$ cat config.mk
export PLATFORM = ihp-sg13g2
export DESIGN_NAME = rr_arbiter_flat
export DESIGN_NICKNAME = d
export VERILOG_FILES = /design/src/rtl/rr_arbiter_pkg.sv /design/src/rtl/rr_arbiter_if.sv /design/src/rtl/rr_arbiter_penc_lsb.sv /design/src/rtl/rr_arbiter.sv /design/src/flat_wrapper.sv
export SDC_FILE = /design/constraint.sdc
export NUM_CORES = 1
export LEC_CHECK = 0
export BUFFER_PORTS_ARGS = -buffer_cell sg13g2_buf_4
export CAP_MARGIN = 20
export CORE_ASPECT_RATIO = 0.75
export CORE_MARGIN = 20
export CORE_UTILIZATION = 44
export DETAILED_ROUTE_END_ITERATION = 8
export SYNTH_ARGS = -nofsm -noshare
export SYNTH_HDL_FRONTEND = slang
export SYNTH_SLANG_ARGS = --single-unit
$ cat constraint.sdc
create_clock -name clk -period 3 [get_ports clk]
set_clock_uncertainty 0.1 [all_clocks]
set_input_delay 0.6 -clock clk [delete_from_list [all_inputs] [get_ports clk]]
set_output_delay 0.6 -clock clk [all_outputs]
set_load 0.01 [all_outputs]
$ cat src/rtl/rr_arbiter_pkg.sv
// Shared definitions for the round-robin arbiter: default sizing, FSM encoding, mask helper.
// Latency: n/a (types, constants and a pure function only).
// Backpressure: n/a.
`ifndef LEN
`define LEN 4
`endif

package rr_arbiter_pkg;

    // Requester-index width; override at compile time with +define+LEN=<n>
    localparam int LEN_DEFAULT = `LEN;
    localparam int OPT_DEFAULT = 2**LEN_DEFAULT;

    typedef enum logic {
        IDLE = 1'b0,
        BUSY = 1'b1
    } state_t;

    // A requester is in the first-priority window when its index is at or above the pointer
    function automatic logic mask_bit(input int idx, input int ptr);
        return idx >= ptr;
    endfunction

endpackage

$ cat src/rtl/rr_arbiter_if.sv
// Request/grant bundle between requesters (master side) and the arbiter (slave side).
// Latency: n/a (wires only).
// Backpressure: a grant is held until the owner pulses ACK or drops its REQ bit.
interface rr_arbiter_if #(
    parameter int LEN = rr_arbiter_pkg::LEN_DEFAULT
);
    localparam int OPT = 2**LEN;

    logic [OPT-1:0] REQ;
    logic           ACK;
    logic [OPT-1:0] GNT;
    logic [LEN-1:0] GID;
    logic           VLD;

    modport master (output REQ, ACK, input GNT, GID, VLD);
    modport slave  (input REQ, ACK, output GNT, GID, VLD);
endinterface

$ cat src/rtl/rr_arbiter_penc_lsb.sv
// Lowest-index priority encoder: Y is the index of the lowest set bit of X, V flags any bit set.
// Latency: purely combinational.
// Backpressure: none.
module penc_lsb #(
    parameter int LEN = 4
) (
    input  logic [2**LEN-1:0] X,
    output logic [LEN-1:0]    Y,
    output logic              V
);

    // Scan from the top down so the lowest set bit is the last one written
    always_comb begin
        Y = '0;
        V = 1'b0;
        for (int i = 2**LEN - 1; i >= 0; i--) begin
            if (X[i]) begin
                Y = i[LEN-1:0];
                V = 1'b1;
            end
        end
    end

endmodule

$ cat src/rtl/rr_arbiter.sv
// Round-robin arbiter: one registered one-hot grant, held until ACK or the owner drops REQ.
// Latency: grant 1 cycle after REQ; on release the next owner is granted the following cycle, no bubble.
// Backpressure: no preemption; other requesters wait until the current owner releases.
module rr_arbiter
    import rr_arbiter_pkg::*;
#(
    parameter int LEN = LEN_DEFAULT
) (
    input  logic         clk,
    input  logic         rst,
    rr_arbiter_if.slave  bus
);

    localparam int OPT = 2**LEN;

    state_t         state_q, state_d;
    logic [LEN-1:0] ptr_q, ptr_d;
    logic [LEN-1:0] gid_q, gid_d;
    logic [OPT-1:0] gnt_q, gnt_d;
    logic           vld_q, vld_d;

    logic           rel;
    logic [LEN-1:0] arb_ptr;
    logic [OPT-1:0] mask;
    logic [OPT-1:0] req_masked;
    logic [LEN-1:0] y_masked, y_raw, win;
    logic           v_masked, v_raw;

    // Release when the owner acknowledges or withdraws; arbitration then sees the advanced pointer
    always_comb begin
        rel     = (state_q == BUSY) && (bus.ACK || !bus.REQ[gid_q]);
        arb_ptr = rel ? gid_q + LEN'(1) : ptr_q;
    end

    // First-priority window: indices at or above the arbitration pointer
    always_comb begin
        mask = '0;
        for (int i = 0; i < OPT; i++) begin
            mask[i] = mask_bit(i, int'(arb_ptr));
        end
        req_masked = bus.REQ & mask;
    end

    penc_lsb #(.LEN(LEN)) u_penc_masked (
        .X (req_masked),
        .Y (y_masked),
        .V (v_masked)
    );

    penc_lsb #(.LEN(LEN)) u_penc_raw (
        .X (bus.REQ),
        .Y (y_raw),
        .V (v_raw)
    );

    // Prefer the windowed winner; fall back to the lowest raw request when the window is empty
    always_comb win = v_masked ? y_masked : y_raw;

    // Next-state: grant from IDLE, hold in BUSY, hand over or go idle on release
    always_comb begin
        state_d = state_q;
        ptr_d   = ptr_q;
        gid_d   = gid_q;
        gnt_d   = gnt_q;
        vld_d   = vld_q;
        case (state_q)
            IDLE: begin
                if (v_raw) begin
                    state_d = BUSY;
                    gid_d   = win;
                    gnt_d   = OPT'(1) << win;
                    vld_d   = 1'b1;
                end
            end
            BUSY: begin
                if (rel) begin
                    ptr_d = arb_ptr;
                    if (v_raw) begin
                        gid_d = win;
                        gnt_d = OPT'(1) << win;
                    end else begin
                        state_d = IDLE;
                        gnt_d   = '0;
                        vld_d   = 1'b0;
                    end
                end
            end
        endcase
    end

    // State, pointer and registered outputs; rst wins over everything including an active grant
    always_ff @(posedge clk) begin
        if (rst) begin
            state_q <= IDLE;
            ptr_q   <= '0;
            gid_q   <= '0;
            gnt_q   <= '0;
            vld_q   <= 1'b0;
        end else begin
            state_q <= state_d;
            ptr_q   <= ptr_d;
            gid_q   <= gid_d;
            gnt_q   <= gnt_d;
            vld_q   <= vld_d;
        end
    end

    assign bus.GNT = gnt_q;
    assign bus.GID = gid_q;
    assign bus.VLD = vld_q;

endmodule

$ cat src/flat_wrapper.sv
// flat-port wrapper written by rule: the top's interface ports become plain ports
module rr_arbiter_flat import rr_arbiter_pkg::*;
#(
    parameter int LEN = LEN_DEFAULT
)
  (clk, rst, bus_REQ, bus_ACK, bus_GNT, bus_GID, bus_VLD);
  rr_arbiter_if #(.LEN(LEN)) bus_i ();
  input  logic clk;
  input  logic rst;
  input wire logic [$bits(bus_i.REQ)-1:0] bus_REQ;
  input wire logic [$bits(bus_i.ACK)-1:0] bus_ACK;
  output wire logic [$bits(bus_i.GNT)-1:0] bus_GNT;
  output wire logic [$bits(bus_i.GID)-1:0] bus_GID;
  output wire logic [$bits(bus_i.VLD)-1:0] bus_VLD;
  assign bus_i.REQ = bus_REQ;
  assign bus_i.ACK = bus_ACK;
  assign bus_GNT = bus_i.GNT;
  assign bus_GID = bus_i.GID;
  assign bus_VLD = bus_i.VLD;
  rr_arbiter #(.LEN(LEN)) u_core (.clk(clk), .rst(rst), .bus(bus_i));
endmodule
==> impl_metrics.tcl, run 1 <==
set metrics [dict create \
    htreeDepth 2 \
    synthTopCellsByArea "dfrbpq_1 (28%), o21ai_1 (8.1%), nand2_1 (6.9%)" \
    final_core_util_pct 56.6 \
    wl_per_cell_um 26.6 \
    yosysUniqueCellTypes 33 \
    relSlewSlack_pct 83.2 \
    ant_nets 0 \
    fill_cells 564 \
    cp_max_fo 6 \
    insertion_delay_ps 200 \
    synth.cells.most_frequent "nand2_1 (43), nor2_1 (43), o21ai_1 (40), dfrbpq_1 (26)" \
    slew_violations 0 \
    antenna_found_initial 0 \
    drt_first_pass_iters 4 \
    worst_hold_path_type "flop to flop" \
    cts.sinks 26 \
    grt_pass1_wl_mm 18.7 \
    drv_fanout 0 \
    avgSynthCellArea_um2 12.8 \
    syn_area_mm2 0.00451 \
    fin_crit_ps 2810 \
    grtUsageTotal_pct 8.21 \
    total_power_mw 1.01 \
    io_pins 40 \
    hold_viol_final 0 \
    area_growth_pct 21.8 \
    grt_use_metal2_pct 17.1 \
    place.gp.congestion 0.499 \
    cap_violations 0 \
    holdCritStartpoint "u_core.bus.GNT[3]" \
    drt_iter0_markers 257 \
    cts_tree "built" \
    drive_gt1_share_pct 13.5 \
    power_leakage_nw 288 \
    via_count 2884 \
    crit_start "bus_REQ[5]" \
    port_buffers 39 \
    synthCells 353 \
    crit_type "input port to flop" \
    tns_ps 0 \
    powerDensity_mw_per_mm2 184 \
    synth_top_area_share_pct 28.3 \
    end_kind "flop" \
    start_util_pct 46.4 \
    outcome "finished clean" \
    arrival_ps 2780 \
    slowest_delay_ps 250 \
    n_tap_cell 0 \
    n_antenna_cell 0 \
    grt.busiest_layer "Metal2" \
    r2r-start "u_core.bus.GID[0]" \
    wirelength_mm 11.9 \
    post-route-period-util_pct 93.8 \
    grt-ovfl-total 0 \
    cts_root_buffer "buf_4" \
    dp_hpwl_mm 9.85 \
    cts.clk_slew.worst_paths_ps 50 \
    synth-seq-cells 26 \
    grt.metal3_usage_pct 15.8 \
    vias_per_cell 6.47 \
    cpMaxStageDelayCell "mux4_1" \
    fp.dieH_um 128 \
    yosysSeqAreaShare_pct 28.3 \
    die_x_um 157 \
    ys_warn_count 1 \
    cp.required_ps 2960 \
    crit_chain "buf_4, mux4_1, buf_1, o21ai_1, nor4_1, nor3_1, nand2_1, a22oi_1, a22oi_1, or3_1, a221oi_1, buf_1, o21ai_1, buf_1, o21ai_1" \
    tightest_slew_ps 421 \
    setup_violations 0 \
    clk_path_buf_depth 2 \
    grtUsagemetal4_pct 0 \
    fmax_ghz 0.355 \
    layout.nets 465 \
    critPathLaunchType "input port" \
    drcViolationCount 0 \
    place_ws_ps -53.7 \
    std_cell_rows 22 \
    synth_ff_type "dfrbpq_1" \
    ir_worst_vdd_uv 1900 \
    grt_pass1_vias 3011 \
    core_area_mm2 0.00970 \
    cts_buffers 5 \
    die-area_mm2 0.0200 \
    yosysTopAreaCell "dfrbpq_1" \
    worst_slack_ps 187 \
    grt_start_max_net_pins 9 \
    whs_ps 189 \
]
==> critical path, delay by kind of cell <==
kind	cells	cell delay (ps)
AOI/OAI and AO/OA	6	750
buffers and inverters	4	460
and+or+nand+nor	4	730
muxes	1	250
==> sequential cells by signal, summed over array words and instances, names as in the netlist <==
| register | count |
|---|---|
| u_core.bus.GID | 4 |
| u_core.ptr_q | 4 |
| u_core.bus.VLD | 1 |
| u_core.state_q | 1 |
| u_core.bus.GNT | 16 |
==> power breakdown <==
part / internal (mW) / switching (mW)
Clock: 0.0638 / 0.0777
Combinational: 0.146 / 0.198
Sequential: 0.503 / 0.0183
==> timing repair <==
| item | 4_1_cts | 5_1_grt |
|---|---|---|
| endpoints found under the setup margin | 0 | 16 |
| resized for setup | 0 | 4 |
| hold buffers | 0 | 0 |
| setup buffers | 0 | 5 |
==> worst paths after layout <==
check                            end  slack (ps)  cells after the start
setup / recovery  u_core.bus.GNT[10]         190                     15
hold / removal     u_core.bus.GNT[3]         190                      2
setup reg to reg  u_core.bus.GNT[10]         260                     16
hold reg to reg    u_core.bus.GNT[3]         190                      2
==> area by class of cell <==
cell class	count	area (µm²)	area share [%]
tie	26	189	3.44
clock inverter	2	10.9	0.198
inverter	15	81.6	1.49
sequential	26	1280	23.2
timing repair buffer	78	876	16.0
clock buffer	5	72.6	1.32
multi-input combinational	294	2980	54.3
==> through the flow <==
stage / instance area [µm²] / std cells
after floorplan: 4690 / 378
after global placement: 5340 / 434
after global routing: 5490 / 446
after detailed placement: 5340 / 434
final: 5490 / 446
after CTS: 5420 / 441
==> placed cells by master, fill, tap and decap left out, drive strengths merged, types with 10 or more instances in the layout <==
master  instances
o21ai          40
inv            17
nor2           47
nand2b         10
tiehi          26
nand2          43
and2           10
buf            83
dfrbpq         26
nor3           14
nor4           14
a21oi          15
a221oi         14
or3            10
nand3          14
==> cell families after synthesis <==
group,share of synthesized area [%]
buf+inv,5.84
simple gates,40.3
other cells,0.161
mux,5.32
flops,28.3
xor+xnor,0.967
compound gates,19.2
==> metal layers <==
layer,part of all wire [%],wire [µm],vias to the layer above
Metal2,43,5080,1328
Metal1,-,-,1449
Metal4,4.5,534,4
Metal5,0.067,8,-
Metal3,53,6250,103
(Power assumes the default switching activity.)
==> run 2, diff against run 1 <==
--- a/config.mk
+++ b/config.mk
@@ -9,7 +9,7 @@
 export CAP_MARGIN = 20
 export CORE_ASPECT_RATIO = 0.75
 export CORE_MARGIN = 20
-export CORE_UTILIZATION = 44
+export CORE_UTILIZATION = 30
 export DETAILED_ROUTE_END_ITERATION = 8
 export SYNTH_ARGS = -nofsm -noshare
 export SYNTH_HDL_FRONTEND = slang
==> impl_metrics.tcl, run 2 (same netlist as run 1, synthesis figures left out) <==
set metrics [dict create \
    arrival_ps 2830 \
    wirelength_mm 11.8 \
    wl_metal2_mm 5.56 \
    ir_worst_vdd_uv 8790 \
    grt_start_max_net_pins 9 \
    via_count 2853 \
    die_x_um 182 \
    critPathLaunchType "input port" \
    final_cell_mix "nand2_1 (42), nor2_1 (42), buf_4 (41)" \
    htreeDepth 2 \
    cpMaxStageDelayCell "nor4_1" \
    grt_pass1_vias 2897 \
    worst_hold_path_type "flop to flop" \
    vias_per_cell 6.44 \
    cts_buffers 5 \
    n_tap_cell 0 \
    fin_crit_ps 2920 \
    grt_pass1_wl_mm 18.6 \
    place.gp.congestion 0.546 \
    fp.dieH_um 146 \
    ant_nets 0 \
    port_buffers 39 \
    clk_path_buf_depth 2 \
    power_leakage_nw 573 \
    whs_ps 185 \
    grtUsageTotal_pct 6.00 \
    crit_chain "buf_4, mux2_1, o21ai_1, nor3_2, buf_2, nor4_1, nor2_2, nand3_1, buf_4, nand4_1, nor4_1, a221oi_1, nand3b_1, buf_4, o21ai_1" \
    metal4_length_um 463 \
    slew_violations 0 \
    cp_common_cell "buf_4" \
    relSlewSlack_pct 80.8 \
    drcViolationCount 0 \
    slowest_delay_ps 270 \
    dp_hpwl_mm 9.86 \
    worst_slack_ps 77.5 \
    setup_violations 0 \
    die-area_mm2 0.0265 \
    insertion_delay_ps 140 \
    rrSetupSlack_ps 140 \
    cts.clk_slew.worst_paths_ps 30 \
    fmax_ghz 0.342 \
    final_core_util_pct 38.2 \
    core_area_mm2 0.0144 \
    std_cell_rows 27 \
    wl_per_cell_um 26.7 \
    fin_area_mm2 0.00551 \
    wl_metal3_mm 5.81 \
    cts.sinks 26 \
    n_antenna_cell 0 \
    cts_root_buffer "buf_8" \
    post-route-period-util_pct 97.4 \
    drive_gt1_share_pct 14.0 \
    start_util_pct 31.3 \
    drt_first_pass_iters 4 \
    crit_type "input port to flop" \
    layout.nets 462 \
    powerDensity_mw_per_mm2 193 \
    end_kind "flop" \
    grt-ovfl-total 0 \
    place_ws_ps -113 \
    hold_viol_final 0 \
    tightest_slew_ps 481 \
    io_pins 40 \
    antenna_found_initial 0 \
    dpl_cell_area_mm2 0.00529 \
    drv_fanout 0 \
    cap_violations 0 \
    cp.required_ps 2910 \
    cts_tree "built" \
    cp_max_fo 7 \
    area_growth_pct 22.3 \
    largest_reg_flops 16 \
    rsz0062_at_grt "true" \
    drt_iter0_markers 287 \
    cts_hold_buffers 0 \
    outcome "finished clean" \
]
## run 2: changes by cell type in the layout (fill, tap and decap cells not counted), sizes merged
cell | previous run | this run
buf | 83 | 80
## run 2: repair_timing
action	4_1_cts	5_1_grt
setup endpoints to repair	0	13
resized for setup	0	4
setup buffers	0	6
## run 2: final timing paths
check,depth (start not counted),start,endpoint
hold / removal,2,u_core.bus.GNT[7],u_core.bus.GNT[7]
setup / recovery,15,bus_REQ[11],u_core.bus.GNT[9]
hold reg to reg,2,u_core.bus.GNT[7],u_core.bus.GNT[7]
setup reg to reg,14,u_core.bus.GID[0],u_core.bus.GNT[9]
## run 2: layout make-up
type / count / area, µm²
inverter: 15 / 81.6
timing repair buffer: 75 / 849
tie: 26 / 189
fill: 968 / 8890
clock inverter: 2 / 10.9
multi-input combinational: 294 / 2990
sequential: 26 / 1270
clock buffer: 5 / 118
## run 2: per-stage QoR
stage,power [mW],cells,setup TNS (ps)
6_report,1.06,443,0
5_1_grt,1.12,443,-241
4_1_cts,1.05,437,0
3_5_place_dp,0.846,430,-806
3_3_place_gp,0.846,430,-332
2_1_floorplan,0.741,378,0
## run 2: routing by layer
metal / share of wire, % / vias to the layer above / track usage, %
Metal1: - / 1446 / -
Metal2: 47 / 1309 / 13.6
Metal3: 49 / 96 / 10.6
Metal4: 3.9 / 2 / 0.0681
Metal5: 0.042 / - / 0
## run 2: report_power, final
| part | internal [mW] | switching (mW) |
|---|---|---|
| Combinational | 0.140 | 0.191 |
| Sequential | 0.505 | 0.0209 |
| Clock | 0.125 | 0.0799 |
## run 2: worst max-delay path, delay by kind of cell
family / cells / cell delay (ps)
AND/OR/NAND/NOR: 7 / 1230
AO/OA/AOI/OAI: 3 / 430
buffers and inverters: 4 / 420
multiplexers: 1 / 140
